## src/rtl/ysyx_23060236_btb_2way_if.sv

```systemverilog
// Lookup and update signals between the fetch/execute units and the 2-way BTB.
// The master side drives addresses and updates, and the slave side returns predictions.
interface ysyx_23060236_btb_2way_if #(
    parameter int ADDR_LEN = 32,
    parameter int DATA_LEN = 32
);
    logic [ADDR_LEN-1:0] btb_araddr;
    logic [DATA_LEN-1:0] btb_rdata;
    logic                btb_pred_taken;
    logic [ADDR_LEN-1:0] btb_araddr_exu;
    logic [DATA_LEN-1:0] btb_rdata_exu;
    logic                btb_wvalid;
    logic [ADDR_LEN-1:0] btb_awaddr;
    logic [DATA_LEN-1:0] btb_wdata;
    logic                btb_wtaken;
    logic                btb_flush;

    modport master (
        output btb_araddr, btb_araddr_exu,
        output btb_wvalid, btb_awaddr, btb_wdata, btb_wtaken, btb_flush,
        input  btb_rdata, btb_pred_taken, btb_rdata_exu
    );

    modport slave (
        input  btb_araddr, btb_araddr_exu,
        input  btb_wvalid, btb_awaddr, btb_wdata, btb_wtaken, btb_flush,
        output btb_rdata, btb_pred_taken, btb_rdata_exu
    );
endinterface

```

## src/rtl/ysyx_23060236_btb_2way.sv

```systemverilog
// Two-way set-associative branch target buffer with 2-bit saturating direction counters.
// It has two combinational lookup ports (IFU and EXU), one registered update port and a whole-table flush.
module ysyx_23060236_btb_2way #(
    parameter int ADDR_LEN   = 32,
    parameter int DATA_LEN   = 32,
    parameter int OFFSET_LEN = 2,
    parameter int INDEX_LEN  = 4
) (
    input logic                      clock,
    input logic                      reset,
    ysyx_23060236_btb_2way_if.slave  bus
);
    localparam int SETS    = 1 << INDEX_LEN;
    localparam int TAG_LEN = ADDR_LEN - OFFSET_LEN - INDEX_LEN;
    localparam int TAG_LSB = OFFSET_LEN + INDEX_LEN;

    typedef logic [INDEX_LEN-1:0] idx_t;
    typedef logic [TAG_LEN-1:0]   tag_t;

    typedef struct packed {
        logic                taken;
        logic [DATA_LEN-1:0] next_pc;
    } pred_t;

    logic [1:0]          valid_q  [SETS];
    logic [1:0]          ctr_q    [SETS][2];
    tag_t                tag_q    [SETS][2];
    logic [DATA_LEN-1:0] target_q [SETS][2];
    logic [SETS-1:0]     lru_q;

    // ------------------------------------------------------------------
    // Lookup: a pure read of the table, shared by both ports.
    // ------------------------------------------------------------------
    function automatic pred_t predict(input idx_t idx, input tag_t tg,
                                      input logic [ADDR_LEN-1:0] pc);
        pred_t p;
        p.taken   = 1'b0;
        p.next_pc = DATA_LEN'(pc + ADDR_LEN'(4));
        for (int w = 0; w < 2; w++) begin
            if (valid_q[idx][w] && (tag_q[idx][w] == tg) && ctr_q[idx][w][1]) begin
                p.taken   = 1'b1;
                p.next_pc = target_q[idx][w];
            end
        end
        return p;
    endfunction

    idx_t  ifu_idx, exu_idx;
    tag_t  ifu_tag, exu_tag;
    pred_t ifu_pred, exu_pred;

    assign ifu_idx = bus.btb_araddr[TAG_LSB-1:OFFSET_LEN];
    assign ifu_tag = bus.btb_araddr[ADDR_LEN-1:TAG_LSB];
    assign exu_idx = bus.btb_araddr_exu[TAG_LSB-1:OFFSET_LEN];
    assign exu_tag = bus.btb_araddr_exu[ADDR_LEN-1:TAG_LSB];

    always_comb begin
        ifu_pred = predict(ifu_idx, ifu_tag, bus.btb_araddr);
        exu_pred = predict(exu_idx, exu_tag, bus.btb_araddr_exu);
    end

    assign bus.btb_rdata      = ifu_pred.next_pc;
    assign bus.btb_pred_taken = ifu_pred.taken;
    assign bus.btb_rdata_exu  = exu_pred.next_pc;

    // ------------------------------------------------------------------
    // Update: decode hit/victim for the addressed set.
    // ------------------------------------------------------------------
    idx_t       upd_idx;
    tag_t       upd_tag;
    logic       upd_en;
    logic [1:0] hit_vec;
    logic       hit_any;
    logic [1:0] victim_oh;
    logic       unused_awaddr_offset;

    assign upd_idx = bus.btb_awaddr[TAG_LSB-1:OFFSET_LEN];
    assign upd_tag = bus.btb_awaddr[ADDR_LEN-1:TAG_LSB];
    assign upd_en  = bus.btb_wvalid && !bus.btb_flush;
    assign unused_awaddr_offset = ^bus.btb_awaddr[OFFSET_LEN-1:0];

    always_comb begin
        for (int w = 0; w < 2; w++) begin
            hit_vec[w] = valid_q[upd_idx][w] && (tag_q[upd_idx][w] == upd_tag);
        end
    end

    assign hit_any = |hit_vec;

    // Invalid ways are filled first (way 0 before way 1); otherwise the LRU way is replaced.
    always_comb begin
        if (!valid_q[upd_idx][0])      victim_oh = 2'b01;
        else if (!valid_q[upd_idx][1]) victim_oh = 2'b10;
        else if (lru_q[upd_idx])       victim_oh = 2'b10;
        else                           victim_oh = 2'b01;
    end

    logic [1:0] ctr_we;
    logic [1:0] ctr_d [2];
    logic [1:0] tgt_we;
    logic [1:0] alloc;
    logic       lru_we;
    logic       lru_d;

    // NOTE: every output of this block gets a default first, so no path can leave one unassigned and infer a latch.
    always_comb begin
        ctr_we = 2'b00;
        tgt_we = 2'b00;
        alloc  = 2'b00;
        lru_we = 1'b0;
        lru_d  = lru_q[upd_idx];
        for (int w = 0; w < 2; w++) begin
            ctr_d[w] = ctr_q[upd_idx][w];
        end

        if (upd_en) begin
            if (hit_any) begin
                for (int w = 0; w < 2; w++) begin
                    if (hit_vec[w]) begin
                        ctr_we[w] = 1'b1;
                        tgt_we[w] = bus.btb_wtaken;
                        if (bus.btb_wtaken)
                            ctr_d[w] = (ctr_q[upd_idx][w] == 2'd3) ? 2'd3 : ctr_q[upd_idx][w] + 2'd1;
                        else
                            ctr_d[w] = (ctr_q[upd_idx][w] == 2'd0) ? 2'd0 : ctr_q[upd_idx][w] - 2'd1;
                    end
                end
                lru_we = 1'b1;
                lru_d  = hit_vec[0];
            end else if (bus.btb_wtaken) begin
                for (int w = 0; w < 2; w++) begin
                    if (victim_oh[w]) begin
                        alloc[w]  = 1'b1;
                        ctr_we[w] = 1'b1;
                        tgt_we[w] = 1'b1;
                        ctr_d[w]  = 2'd2;
                    end
                end
                lru_we = 1'b1;
                lru_d  = victim_oh[0];
            end
        end
    end

    // ------------------------------------------------------------------
    // State: control bits are reset, and tag/target storage is not.
    // ------------------------------------------------------------------
    // NOTE: sequential state uses non-blocking assignments so every register samples pre-edge values.
    always_ff @(posedge clock or negedge reset) begin
        if (!reset) begin
            lru_q <= '0;
            for (int s = 0; s < SETS; s++) begin
                valid_q[s] <= 2'b00;
                for (int w = 0; w < 2; w++) begin
                    ctr_q[s][w] <= 2'd0;
                end
            end
        end else if (bus.btb_flush) begin
            lru_q <= '0;
            for (int s = 0; s < SETS; s++) begin
                valid_q[s] <= 2'b00;
            end
        end else begin
            for (int w = 0; w < 2; w++) begin
                if (ctr_we[w]) ctr_q[upd_idx][w]   <= ctr_d[w];
                if (alloc[w])  valid_q[upd_idx][w] <= 1'b1;
            end
            if (lru_we) lru_q[upd_idx] <= lru_d;
        end
    end

    // NOTE: tag and target are array storage with no reset; valid gates them, so their power-up contents never reach an output.
    always_ff @(posedge clock) begin
        for (int w = 0; w < 2; w++) begin
            if (alloc[w])  tag_q[upd_idx][w]    <= upd_tag;
            if (tgt_we[w]) target_q[upd_idx][w] <= bus.btb_wdata;
        end
    end

endmodule

```

## src/flat_wrapper.sv

```systemverilog
// flat-port wrapper written by rule: the top's interface ports become plain ports
module ysyx_23060236_btb_2way_flat 
#(
    parameter int ADDR_LEN   = 32,
    parameter int DATA_LEN   = 32,
    parameter int OFFSET_LEN = 2,
    parameter int INDEX_LEN  = 4
)
  (clock, reset, bus_btb_araddr, bus_btb_araddr_exu, bus_btb_wvalid, bus_btb_awaddr, bus_btb_wdata, bus_btb_wtaken, bus_btb_flush, bus_btb_rdata, bus_btb_pred_taken, bus_btb_rdata_exu);
  ysyx_23060236_btb_2way_if #(.ADDR_LEN(ADDR_LEN), .DATA_LEN(DATA_LEN)) bus_i ();
  input logic clock;
  input logic reset;
  input wire logic [$bits(bus_i.btb_araddr)-1:0] bus_btb_araddr;
  input wire logic [$bits(bus_i.btb_araddr_exu)-1:0] bus_btb_araddr_exu;
  input wire logic [$bits(bus_i.btb_wvalid)-1:0] bus_btb_wvalid;
  input wire logic [$bits(bus_i.btb_awaddr)-1:0] bus_btb_awaddr;
  input wire logic [$bits(bus_i.btb_wdata)-1:0] bus_btb_wdata;
  input wire logic [$bits(bus_i.btb_wtaken)-1:0] bus_btb_wtaken;
  input wire logic [$bits(bus_i.btb_flush)-1:0] bus_btb_flush;
  output wire logic [$bits(bus_i.btb_rdata)-1:0] bus_btb_rdata;
  output wire logic [$bits(bus_i.btb_pred_taken)-1:0] bus_btb_pred_taken;
  output wire logic [$bits(bus_i.btb_rdata_exu)-1:0] bus_btb_rdata_exu;
  assign bus_i.btb_araddr = bus_btb_araddr;
  assign bus_i.btb_araddr_exu = bus_btb_araddr_exu;
  assign bus_i.btb_wvalid = bus_btb_wvalid;
  assign bus_i.btb_awaddr = bus_btb_awaddr;
  assign bus_i.btb_wdata = bus_btb_wdata;
  assign bus_i.btb_wtaken = bus_btb_wtaken;
  assign bus_i.btb_flush = bus_btb_flush;
  assign bus_btb_rdata = bus_i.btb_rdata;
  assign bus_btb_pred_taken = bus_i.btb_pred_taken;
  assign bus_btb_rdata_exu = bus_i.btb_rdata_exu;
  ysyx_23060236_btb_2way #(.ADDR_LEN(ADDR_LEN), .DATA_LEN(DATA_LEN), .OFFSET_LEN(OFFSET_LEN), .INDEX_LEN(INDEX_LEN)) u_core (.clock(clock), .reset(reset), .bus(bus_i));
endmodule
```

## config.mk

```make
export PLATFORM = ihp-sg13g2
export DESIGN_NAME = ysyx_23060236_btb_2way_flat
export DESIGN_NICKNAME = d
export VERILOG_FILES = /design/src/rtl/ysyx_23060236_btb_2way_if.sv /design/src/rtl/ysyx_23060236_btb_2way.sv /design/src/flat_wrapper.sv
export SDC_FILE = /design/constraint.sdc
export NUM_CORES = 2
export LEC_CHECK = 0
export ABC_AREA = 0
export ABC_CLOCK_PERIOD_IN_PS = 5600
export BUFFER_PORTS_ARGS = -buffer_cell sg13g2_buf_2
export CELL_PAD_IN_SITES_DETAIL_PLACEMENT = 2
export CELL_PAD_IN_SITES_GLOBAL_PLACEMENT = 2
export CORE_UTILIZATION = 54
export CTS_BUF_LIST = sg13g2_buf_8
export DETAILED_ROUTE_END_ITERATION = 10
export PLACE_DENSITY_LB_ADDON = 0.1
export SETUP_SLACK_MARGIN = 0.2
export SYNTH_ARGS = -nofsm -noshare
export SYNTH_HDL_FRONTEND = slang
export SYNTH_SLANG_ARGS = --single-unit
```

## constraint.sdc

```tcl
create_clock -name clock -period 5.6 [get_ports clock]
set_input_delay 0.28 -clock clock [delete_from_list [all_inputs] [get_ports clock]]
set_output_delay 0.28 -clock clock [all_outputs]
set_load 0.03 [all_outputs]
```

=== After elaboration in Yosys (flattened, before gate mapping) ===
Memory sizes are Yosys's and may differ from the RTL's.
Index checks and enable logic that the tools add are counted.
W data, S select, Z words.

* $add $sub $neg: 6
* Magnitude comparators: 6
* Equality and inequality tests: 8
* Multiplexer cells: 89
* Bitwise operators: 5
* Reductions and logical operators: 18

{| class="wikitable"
|+ Operators with widths
! kind !! number
|-
| $mux W32 || 6
|-
| $mux W64 || 3
|-
| $eq A26 B26 Y1 || 6
|-
| $bwmux W64 || 2
|-
| $mux W33 || 2
|-
| $add A32 B3 Y32 const B || 2
|-
| $or A32 B32 Y32 || 2
|-
| $mux W2 || 28
|-
| $bmux W4 S4 || 3
|-
| $mux W4 || 10
|-
| $demux W4 S4 || 2
|-
| $mux W16 || 2
|-
| $bmux W2 S4 || 3
|-
| $mux W1 || 23
|-
| $bwmux W16 || 1
|-
| $demux W2 S4 || 2
|-
| $ge A5 B5 Y1 const B || 3
|-
| $not A4 Y5 || 3
|-
| $logic_and A1 B1 Y1 || 13
|-
| $lt A4 B5 Y1 const B || 1
|-
| $lt A5 B1 Y1 const B || 1
|-
| $add A2 B1 Y2 const B || 2
|-
| $bmux W1 S4 || 1
|-
| $demux W1 S4 || 1
|-
| other kinds (7) || 10
|}

* Register bits after elaboration: 112
* Bits in writable memories: 1856
* Output and inout bits: 65
* Logic and storage cells: 183
* Memories: 2

{| class="wikitable"
|+ Memory list
! name !! words !! bits a word !! read ports !! clocked after Yosys merged registers in !! wr ports !! RTL line !! RTL
|-
| u_core.target_q || 16 || 64 || 2 || 0 || 1 || ysyx_23060236_btb_2way.sv:28 || <nowiki>logic [DATA_LEN-1:0] target_q [SETS][2];</nowiki>
|-
| u_core.tag_q || 16 || 52 || 3 || 0 || 1 || ysyx_23060236_btb_2way.sv:27 || <nowiki>tag_t tag_q [SETS][2];</nowiki>
|}

=== Depth between registers and ports, before layout ===
* Word-level depth: 15
* Gate-level depth with buffers: 19
* Depth with buffers taken out: 10

=== Worst setup path before layout ===
Ideal clock, no wire load.

* Kind: input to output
* Start point: input bus_btb_araddr[2]
* End point: output bus_btb_rdata[10]
* Arrival time: 2.393 ns
* Path slack: 2.927 ns
* Cell stages on the path: 13
* Buffers on the path: 7
* Cells stage by stage: buf_2 buf_4 buf_4 buf_2 buf_4 mux4_1 mux4_1 xor2_1 nor4_1 nand4_1 buf_2 buf_4 mux2_1

* Word-level cells in the longest chain between the ends: 8
* Elaborated cells between the ends (all ways): 18
* Classes of those cells: 1 x add/sub; 2 x eq/ne; 8 x mux; 1 x bitwise; 4 x reduce/logical; 2 x memory

{| class="wikitable"
|+ Ends and longest elaborated chain
! element !! RTL line !! RTL
|-
| start: declaration || flat_wrapper.sv:13 || <nowiki>input wire logic [$bits(bus_i.btb_araddr)-1:0] bus_btb_araddr;</nowiki>
|-
| parallel branches: the longest is 7 deep, another holds $mem_v2 Z16 W52 || -- ||
|-
| $mux W33 * || ysyx_23060236_btb_2way.sv:40 || <nowiki>if (valid_q[idx][w] && (tag_q[idx][w] == tg) && ctr_q[idx][w][1]) begin</nowiki>
|-
| end: declaration || flat_wrapper.sv:20 || <nowiki>output wire logic [$bits(bus_i.btb_rdata)-1:0] bus_btb_rdata;</nowiki>
|}

Mark *: on every way between the ends. The select of a mux whose other input is x is not followed.

=== Final worst setup path ===
* Start point: input bus_btb_araddr[2]
* End point: output bus_btb_rdata[27]

Same word-level chain as after synthesis.

==> impl_metrics.csv <==
group,metric,value,unit
outcome,outcome,"finished, violations left",
outcome,violations,"max-fanout violations",
synthesis,synth_seq_cells,1968,
power,leakage,11920,nW
sta,tightest_slew,856.3,ps
floorplanning,initial_core_util,54.37,%
floorplanning,ios,198,
drt,viasPerCell,7.327,
synthesis,synth_mux_area_share,41.74,%
place,io_buffers,195,
place,post-dp-hpwl,456900,um
floorplanning,n_tap_cell,0,
layout,drive_above_1_share,7.452,%
clock_tree,cts_hold_buf,48,
power,p_per_area,140.6,nW/um^2
synthesis,synth_comb_area_leader,"multiplexers",
power,power.switching_fraction,18.77,%
setup_path,rr_startpoint,"u_core.valid_q[3]",
setup_path,path_class,"input pin to output port",
grt,grt_max_degree,17,
synthesis,ys_seq_area_share,43.74,%
layout,final_util,58.04,%
synthesis,synth_cell_types,37,
clock_tree,cts_buffers,328,
sta,drv_fanout,2,
place,pre_cts_ws,812.1,ps
grt,grt.total_usage,16.19,%
layout,final_nets,10660,
clock_tree,clk_latency,560,ps
sta,fin_setup_tns,0,ps
floorplanning,die_h,673.9,um
power,vdd.ir_drop.worst,0.003363,V
synthesis,synth-simple-area-share,2.780,%
synthesis,synthCells,8661,
synthesis,avgSynthCellArea,25.45,sq um
drt,dr.pass1.iters,5,
clock_tree,cts.sinks,1968,
sta,post-route-period-util,81.57,%
clock_tree,cts_tree,"built",
layout,instances_no_fill,10540,
synthesis,synth.cell_area,220400,sq um
grt,grt_pass1_wl,813900,um
floorplanning,coreArea,405400,sq um
sta,relSlewSlack,65.85,%
drt,drc,0,
clock_tree,post_cts_resized,0,
sta,slew_viol_final,0,
clock_tree,cts_setup_buffers,0,
setup_path,worstPathRequired,5320,ps
drt,postRouteWirelength,589200,um
synthesis,ys_warn_count,1,
min_path,hold_path.startpoint,"bus_btb_awaddr[11]",
sta,fmax,0.2189,GHz
sta,skew,28.37,ps
place,gp_congestion,0.5079,
setup_path,critPathArrivalTime,4290,ps
place,dp_cells,10150,
setup_path,cp-start-kind,"input pin",
power,p_int,26.86,mW
layout,area_growth_syn_to_layout,6.760,%
sta,grt_setup_unrepaired,"no",
power,total_power,33.08,mW
grt,gr-total-overflow,0,
setup_path,critical_path.startpoint,"bus_btb_araddr[2]",
floorplanning,fp.dieW,673.9,um
job,max-cap-violations,0,
clock_tree,cts_max_level,6,
floorplanning,fp.dieArea,454100,sq um
setup_path,endpoint_kind,"output port",
floorplanning,num_rows,168,
sta,finalHoldViolations,0,
drt,drt-initial-drc-count,5129,
min_path,hold_path_class,"input pin to register",
drt,vias,77240,
grt,antenna_found_initial,16,
synthesis,synth-xor-area-share,1.343,%
drt,avgRoutedWirePerCell,55.89,um
setup_path,worst-path-max-fanout,8,
power,clock_power_share,25.3,%
grt,grt_pass1_vias,82990,
clock_tree,cts_max_path_buffers,4,
sta,setup_viol,0,
sta,period_needed,4568,ps
synthesis,synth_compound_area_share,1.382,%
clock_tree,clkTransAtPathRegs,40,ps
power,power.switching,6.209,mW
power,pwr-share-seq,63.0,%
sta,finalWorstSetupSlack,1032,ps
synthesis,synthFlopType,"dfrbpq_1",
clock_tree,root_buffer,"buf_8",
power,power_frac_comb,11.7,%
drt,detail-route-antenna-nets,0,
## layout make-up
cell class,count,area [sq um]
Inverter,81,440.9
Tie cell,1856,13470
Clock buffer,337,7949
Antenna cell,8,43.55
Fill cell,21160,170100
Timing Repair Buffer,1529,12840
Clock inverter,4,27.22
Multi-Input combinational cell,4759,104100
Sequential cell,1968,96410
## cells by family (layout without fill, tap and decap cells)
| group | after synthesis | after routing |
|---|---|---|
| AO/OA/AOI/OAI | 309 | 309 |
| XOR/XNOR | 204 | 204 |
| buffers and inverters | 1933 | 1951 |
| flip-flops | 1968 | 1968 |
| multiplexers | 3567 | 3567 |
| other | 1 | 1864 |
| AND/OR/NAND/NOR | 679 | 679 |
## per-layer routing
layer / vias to the layer above / wire length [um] / track usage, %
Metal5: - / 2589 / 0.2203
Metal1: 36730 / - / -
Metal4: 67 / 18750 / 0.7715
Metal3: 1854 / 269900 / 26.99
Metal2: 38590 / 297900 / 37.62
## worst max-delay path, stage by stage
cell    delay [ps]
buf_2          210
buf_2          290
buf_2          230
buf_1          320
buf_1          310
buf_1          320
buf_1          290
buf_1          320
buf_1          380
buf_1          430
mux4_1         350
mux4_1         260
mux2_1         150
buf_2          120
## power groups by stage
| stage | clock [mW] | sequential, mW | combinational (mW) |
|---|---|---|---|
| finish | 8.38 | 20.8 | 3.88 |
| global route | 8.85 | 20.9 | 4.06 |
| CTS | 8.30 | 20.8 | 3.81 |
| global placement | 0 | 20.9 | 3.70 |
| detailed placement | 0 | 21.0 | 3.76 |
| floorplan | 0 | 20.6 | 3.21 |
## final timing paths
check                      cells past startpoint                    to  slack (ps)
hold / removal                                 2    u_core.tag_q[6][5]         130
hold reg to reg                                2      u_core.lru_q[11]         320
setup / recovery                              14     bus_btb_rdata[27]        1030
min in group asynchronous                      2       u_core.lru_q[0]         580
max in group asynchronous                      7      u_core.ctr_q[44]        3760
setup reg to reg                              13  u_core.tag_q[10][31]        1740
## layout by cell type, fill, tap and decap left out, types with 23 or more instances in the layout
master and count:
buf_8 356, mux4_1 1367, a22oi_1 42, buf_1 1060, nand2_1 137, dfrbpq_1 1968, and2_1 45, nor2b_1 23
a21oi_1 114, nand4_1 54, buf_4 49, nand2b_1 55, nor2_1 134, inv_1 84, nand3_1 83, tiehi 1856
mux2_1 2200, nor3_1 31, dlygate4sd3_1 48, xor2_1 37, or2_1 28, o21ai_1 118, buf_2 353, xnor2_1 167
## Yosys cell counts, types with 12 or more instances
library cell	n	area, sq um
dfrbpq_1	1968	96410
a21o_1	12	152.4
nor2_1	134	972.5
buf_2	178	1615
a22oi_1	42	455.6
nand4_1	54	587.9
inv_1	81	440.9
nor3_1	31	281.2
a221oi_1	20	290.3
a21oi_1	114	1034
mux2_1	2200	39920
o21ai_1	118	1070
xnor2_1	167	2424
nand3_1	83	753.0
nand2_1	137	994.3
buf_8	209	4930
and2_1	45	408.2
nor2b_1	23	208.7
nand2b_1	55	499.0
or2_1	28	254.0
buf_1	1313	9529
mux4_1	1367	52090
and4_1	13	188.7
nor4_1	21	228.6
buf_4	115	1669
xor2_1	37	537.1
buf_16	37	1678
## metrics by stage
stage	hold WS, ps	cell area [sq um]
finish	126.7	235300
global route	29.97	235300
CTS	34.89	235300
detailed placement	305.5	226500
global placement	295.3	226500
floorplan	279.6	233900
## state kept, by name, indices dropped and copies added (netlist names)
signal,count
u_core.target_q,1024
u_core.tag_q,832
u_core.ctr_q,64
u_core.valid_q,32
u_core.lru_q,16
Power figures use the tool's default switching activity.
